===== src/rtl/memoria_navios.sv =====
// Two-bank ship-vector store for the Batalha Naval placement validator, with fill counters and a multi-cycle clear.
// Optional build macro MEMORIA_BYPASS_EN forwards an in-flight write to the combinational read port.
module memoria_navios #(
  parameter int NUM_SLOTS = 11,
  parameter int DATA_W    = 64,
  parameter int ADDR_W    = 5,
  parameter int CNT_W     = 4
) (
  input  logic              clk,
  input  logic              rst_n,
  input  logic              wrep1,
  input  logic              wrep2,
  input  logic [ADDR_W-1:0] write_addr,
  input  logic [DATA_W-1:0] vetor,
  input  logic [ADDR_W-1:0] read_addr,
  input  logic              jogador,
  output logic [DATA_W-1:0] vetor_leitura,
  input  logic              limpar,
  output logic              ocupado,
  output logic [CNT_W-1:0]  cont_p1,
  output logic [CNT_W-1:0]  cont_p2,
  output logic              completo_p1,
  output logic              completo_p2,
  output logic              erro_escrita
);

  localparam int                SLOT_W    = $clog2(NUM_SLOTS);
  localparam logic [ADDR_W-1:0] LAST_ADDR = ADDR_W'(NUM_SLOTS - 1);
  localparam logic [CNT_W-1:0]  FULL_CNT  = CNT_W'(NUM_SLOTS);

  localparam logic [0:0] IDLE     = 1'b0;
  localparam logic [0:0] LIMPANDO = 1'b1;

  logic [0:0]           state;
  logic [ADDR_W-1:0]    idx;
  logic [NUM_SLOTS-1:0] valid1, valid2;
  logic [DATA_W-1:0]    mem1 [NUM_SLOTS];
  logic [DATA_W-1:0]    mem2 [NUM_SLOTS];

  logic              wa_in, ra_in, idle_free, acc1, acc2, rejeita;
  logic [SLOT_W-1:0] wa, ra, ci;
  logic [CNT_W-1:0]  inc1, inc2;

  // wrepX is a single-cycle strobe with no back-pressure: a write is taken at
  // the edge only in IDLE with no clear request and an in-range address;
  // anything else is dropped and flagged on erro_escrita the following cycle.
  assign wa_in     = (write_addr <= LAST_ADDR);
  assign ra_in     = (read_addr <= LAST_ADDR);
  assign wa        = write_addr[SLOT_W-1:0];
  assign ra        = read_addr[SLOT_W-1:0];
  assign ci        = idx[SLOT_W-1:0];
  assign idle_free = (state == IDLE) && !limpar;
  assign acc1      = wrep1 && wa_in && idle_free;
  assign acc2      = wrep2 && wa_in && idle_free;
  assign rejeita   = (wrep1 || wrep2) && !(wa_in && idle_free);
  assign inc1      = CNT_W'(!valid1[wa]);
  assign inc2      = CNT_W'(!valid2[wa]);

  assign ocupado     = (state == LIMPANDO);
  assign completo_p1 = (cont_p1 == FULL_CNT);
  assign completo_p2 = (cont_p2 == FULL_CNT);

  always_ff @(posedge clk) begin
    if (!rst_n) begin
      state        <= IDLE;
      idx          <= '0;
      valid1       <= '0;
      valid2       <= '0;
      cont_p1      <= '0;
      cont_p2      <= '0;
      erro_escrita <= 1'b0;
    end else begin
      erro_escrita <= rejeita;
      case (state)
        IDLE: begin
          if (limpar) begin
            // Valid bits drop immediately so the banks read empty while data is zeroed.
            state   <= LIMPANDO;
            idx     <= '0;
            valid1  <= '0;
            valid2  <= '0;
            cont_p1 <= '0;
            cont_p2 <= '0;
          end else begin
            if (acc1) begin
              valid1[wa] <= 1'b1;
              cont_p1    <= cont_p1 + inc1;
            end
            if (acc2) begin
              valid2[wa] <= 1'b1;
              cont_p2    <= cont_p2 + inc2;
            end
          end
        end
        default: begin
          if (idx == LAST_ADDR) begin
            state <= IDLE;
            idx   <= '0;
          end else begin
            idx <= idx + ADDR_W'(1);
          end
        end
      endcase
    end
  end

  // Storage carries no reset; stale contents are hidden by the valid bits.
  always_ff @(posedge clk) begin
    if (state == LIMPANDO) begin
      mem1[ci] <= '0;
      mem2[ci] <= '0;
    end else begin
      if (acc1) mem1[wa] <= vetor;
      if (acc2) mem2[wa] <= vetor;
    end
  end

  always_comb begin
    vetor_leitura = '0;
    if (ra_in && (state == IDLE)) begin
      if (jogador) begin
        if (valid2[ra]) vetor_leitura = mem2[ra];
      end else begin
        if (valid1[ra]) vetor_leitura = mem1[ra];
      end
    end
`ifdef MEMORIA_BYPASS_EN
    if (((acc1 && !jogador) || (acc2 && jogador)) && (read_addr == write_addr))
      vetor_leitura = vetor;
`endif
  end

endmodule


===== config.mk =====
export PLATFORM = ihp-sg13g2
export DESIGN_NAME = memoria_navios
export DESIGN_NICKNAME = d
export VERILOG_FILES = /design/src/rtl/memoria_navios.sv
export SDC_FILE = /design/constraint.sdc
export NUM_CORES = 2
export LEC_CHECK = 0
export ABC_CLOCK_PERIOD_IN_PS = 1900
export BUFFER_PORTS_ARGS = -buffer_cell sg13g2_buf_2
export CAP_MARGIN = 15
export CELL_PAD_IN_SITES_DETAIL_PLACEMENT = 1
export CELL_PAD_IN_SITES_GLOBAL_PLACEMENT = 2
export CORE_UTILIZATION = 46
export DETAILED_ROUTE_END_ITERATION = 8
export PLACE_DENSITY = 0.84
export SLEW_MARGIN = 20
export SYNTH_ARGS = -nofsm -noshare
export SYNTH_HDL_FRONTEND = slang
export SYNTH_SLANG_ARGS = --single-unit

===== constraint.sdc =====
create_clock -name clk -period 1.9 [get_ports clk]
set_input_delay 0.19 -clock clk [delete_from_list [all_inputs] [get_ports clk]]
set_output_delay 0.19 -clock clk [all_outputs]
set_load 0.005 [all_outputs]

==> results.json <==
{
  "numCtsBuffers": 230,
  "grt_pass1_vias": 54258,
  "die-area_sq_um": 313000,
  "io_buffers": 155,
  "ant_nets": 0,
  "period_needed_ps": 2260,
  "tapcell.inserted": 0,
  "routed_via_density": 5.96,
  "synth_top_area_frac": 0.559,
  "fp.coreArea_sq_um": 273000,
  "clkSlewWorstSetupHoldPaths_ps": 20,
  "rsz0062_at_grt": "yes",
  "drv_fanout": 1,
  "drive_above_1_share": 0.147,
  "netlist_area_sq_um": 127000,
  "grt_usage": 0.122,
  "clock_skew_ps": 10.6,
  "area_growth_pct": 24.8,
  "synth.most_common_cell": "dfrbpq_1",
  "antenna_found_initial": 9,
  "crit_fanout": 8,
  "crit_arrival_ps": 2070,
  "first_iter_violations": 2250,
  "synth_area_leaders": "dfrbpq_1 (56%), mux2_1 (11%), mux4_1 (7.9%)",
  "place_inst": 8005,
  "post-place-ws_ps": -535,
  "synth-seq-cells": 1445,
  "placement_rows": 138,
  "p_total_mw": 74.5,
  "drt_first_pass_iters": 5,
  "powerDensity_nw_per_um2": 472,
  "overflow": 0,
  "wire_per_inst_um": 36.1,
  "instances_no_fill": 8349,
  "grt_max_degree": 17,
  "synthFlopType": "dfrbpq_1",
  "min_path_cells": 3,
  "final-max-slew-violation-count": 0,
  "finalWirelength_mm": 301,
  "violations": "fanout limit, setup timing",
  "place.gp.congestion": 0.506,
  "dpl.hpwl_mm": 233,
  "grt_pass1_wl_mm": 441,
  "initial_core_util": 0.463,
  "ys_top_cells_by_count": "dfrbpq_1 (1445), nand2_1 (1114), o21ai_1 (904)",
  "hold_violations": 0,
  "reg2reg_to": "mem2[6][0]",
  "cts_sinks": 1445,
  "hp-class": "in -> reg",
  "finalCritPeriodShare": 1.19,
  "timing.final.ws_setup_ps": -361,
  "whs_ps": 100,
  "synthCells": 5929,
  "hp-start": "vetor[14]",
  "tightest_slew_ps": 392,
  "status": "finished, violations left",
  "syn_area_per_cell_sq_um": 21.4,
  "nFillCells": 16254,
  "clockBufferDepth": 4,
  "crit_type": "reg -> out",
  "end_kind": "output pin",
  "cts_tree": "done",
  "max_freq_mhz": 442,
  "finalNetCount": 8416,
  "worstPathRequired_ps": 1710,
  "maxCapViolations": 0,
  "cts_root_buffer": "buf_16",
  "timing.rr.start": "ocupado",
  "synth_cell_types": 36,
  "htreeDepth": 5,
  "ys_seq_area_frac": 0.559,
  "die_h_um": 560,
  "yosysWarnings": 1,
  "finalSetupViolCount": 64,
  "synth_top_area_cell": "dfrbpq_1",
  "drc": 0,
  "worstSetupStartpointType": "flip-flop",
  "boundaryPins": 156,
  "vias": 49754,
  "ir_drop_mv": 10.1,
  "rr_worst_depth": 10,
  "min_to": "mem1[4][14]",
  "relSlewSlack": 0.844,
  "die_width_um": 560,
  "clk_latency_ps": 440,
  "reg2reg_setup_slack_ps": 60,
  "leakage_nw": 7600
}
critical path, cell delays in order (launching register included):
cell and delay, ps:
dfrbpq_2 190, mux4_1 180, nor2_2 40, or4_1 230
buf_8 120, buf_2 110, nor2_2 100, nor3_2 70
nor4_2 340, buf_2 160, buf_2 80
worst max path at each step:
stage / end / depth (start not counted) / slack [ps] / startpoint
2_1_floorplan: mem1[1][63] / 13 / 330 / limpar
3_3_place_gp: vetor_leitura[26] / 14 / -500 / read_addr[0]
3_5_place_dp: vetor_leitura[26] / 12 / -540 / read_addr[1]
4_1_cts: vetor_leitura[23] / 11 / -480 / valid2[2]
5_1_grt: vetor_leitura[26] / 10 / -570 / valid2[3]
6_report: vetor_leitura[17] / 10 / -360 / valid2[3]
stage by stage:
stage	util	cell area (sq um)	TNS [ps]
6_report	0.578	158000	-13600
5_1_grt	0.578	158000	-28530
4_1_cts	0.576	158000	-23570
3_5_place_dp	0.527	144000	-20110
3_3_place_gp	0.527	144000	-11980
2_1_floorplan	-	137000	0
metal layers:
layer   routed length, um  GRT usage
Metal2             160000      0.289
Metal5                124          0
Metal3             136000      0.202
Metal4               4520    0.00235
cells in the final DEF (no fill, tap or decap), types with 4 or more instances in the layout:
master,count
a21o_1,4
a21oi_1,180
a21oi_2,21
a221oi_1,21
a22oi_1,6
and2_1,75
and4_1,4
buf_1,460
buf_16,273
buf_2,468
buf_4,126
buf_8,208
dfrbpq_1,1429
dfrbpq_2,16
dlygate4sd3_1,67
inv_1,13
mux2_1,797
mux4_1,262
nand2_1,1108
nand2_2,7
nand2b_1,4
nand3_1,25
nand4_1,4
nor2_1,65
nor2_2,35
nor2b_1,91
nor3_1,132
nor3_2,23
nor4_1,7
nor4_2,46
o21ai_1,904
tiehi,1445
xnor2_1,7
sequential cells by signal, summed over array words and instances, names as in the netlist:
name	cells
mem1	704
mem2	704
valid1	11
valid2	11
idx	5
cont_p1	4
cont_p2	4
erro_escrita	1
ocupado	1
final cells by class:
class / instances / area, sq um / share of cell area
antenna: 3 / 16.3 / 0.000103
inverter: 14 / 78.0 / 0.000494
clock buffer: 242 / 11000 / 0.0694
sequential: 1445 / 70800 / 0.448
timing repair buffer: 1360 / 16800 / 0.107
tie: 1445 / 10500 / 0.0664
multi-input combinational: 3840 / 48700 / 0.309
report_power, final:
group	internal, mW	total, mW	switching [mW]
combinational	1.83	3.83	2.00
sequential	42.3	42.6	0.285
clock	18.5	28.1	9.57
total	62.6	74.5	11.9
timing repair:
action	CTS	global route
setup buffers	28	25
gates resized for setup	152	53
cloned	0	0
hold endpoints to repair	309	0
hold buffers	67	0
pin swaps	56	48
setup endpoints to repair	172	316
logic make-up after synthesis:
| logic type | share of synthesized area |
|---|---|
| XOR/XNOR | 0.000803 |
| buffers and inverters | 0.0629 |
| flip-flops | 0.559 |
| multiplexers | 0.193 |
| AO/OA/AOI/OAI | 0.0826 |
| other | 0.0000573 |
| AND/OR/NAND/NOR | 0.101 |
Note: power is estimated with default switching activity, not from simulation.
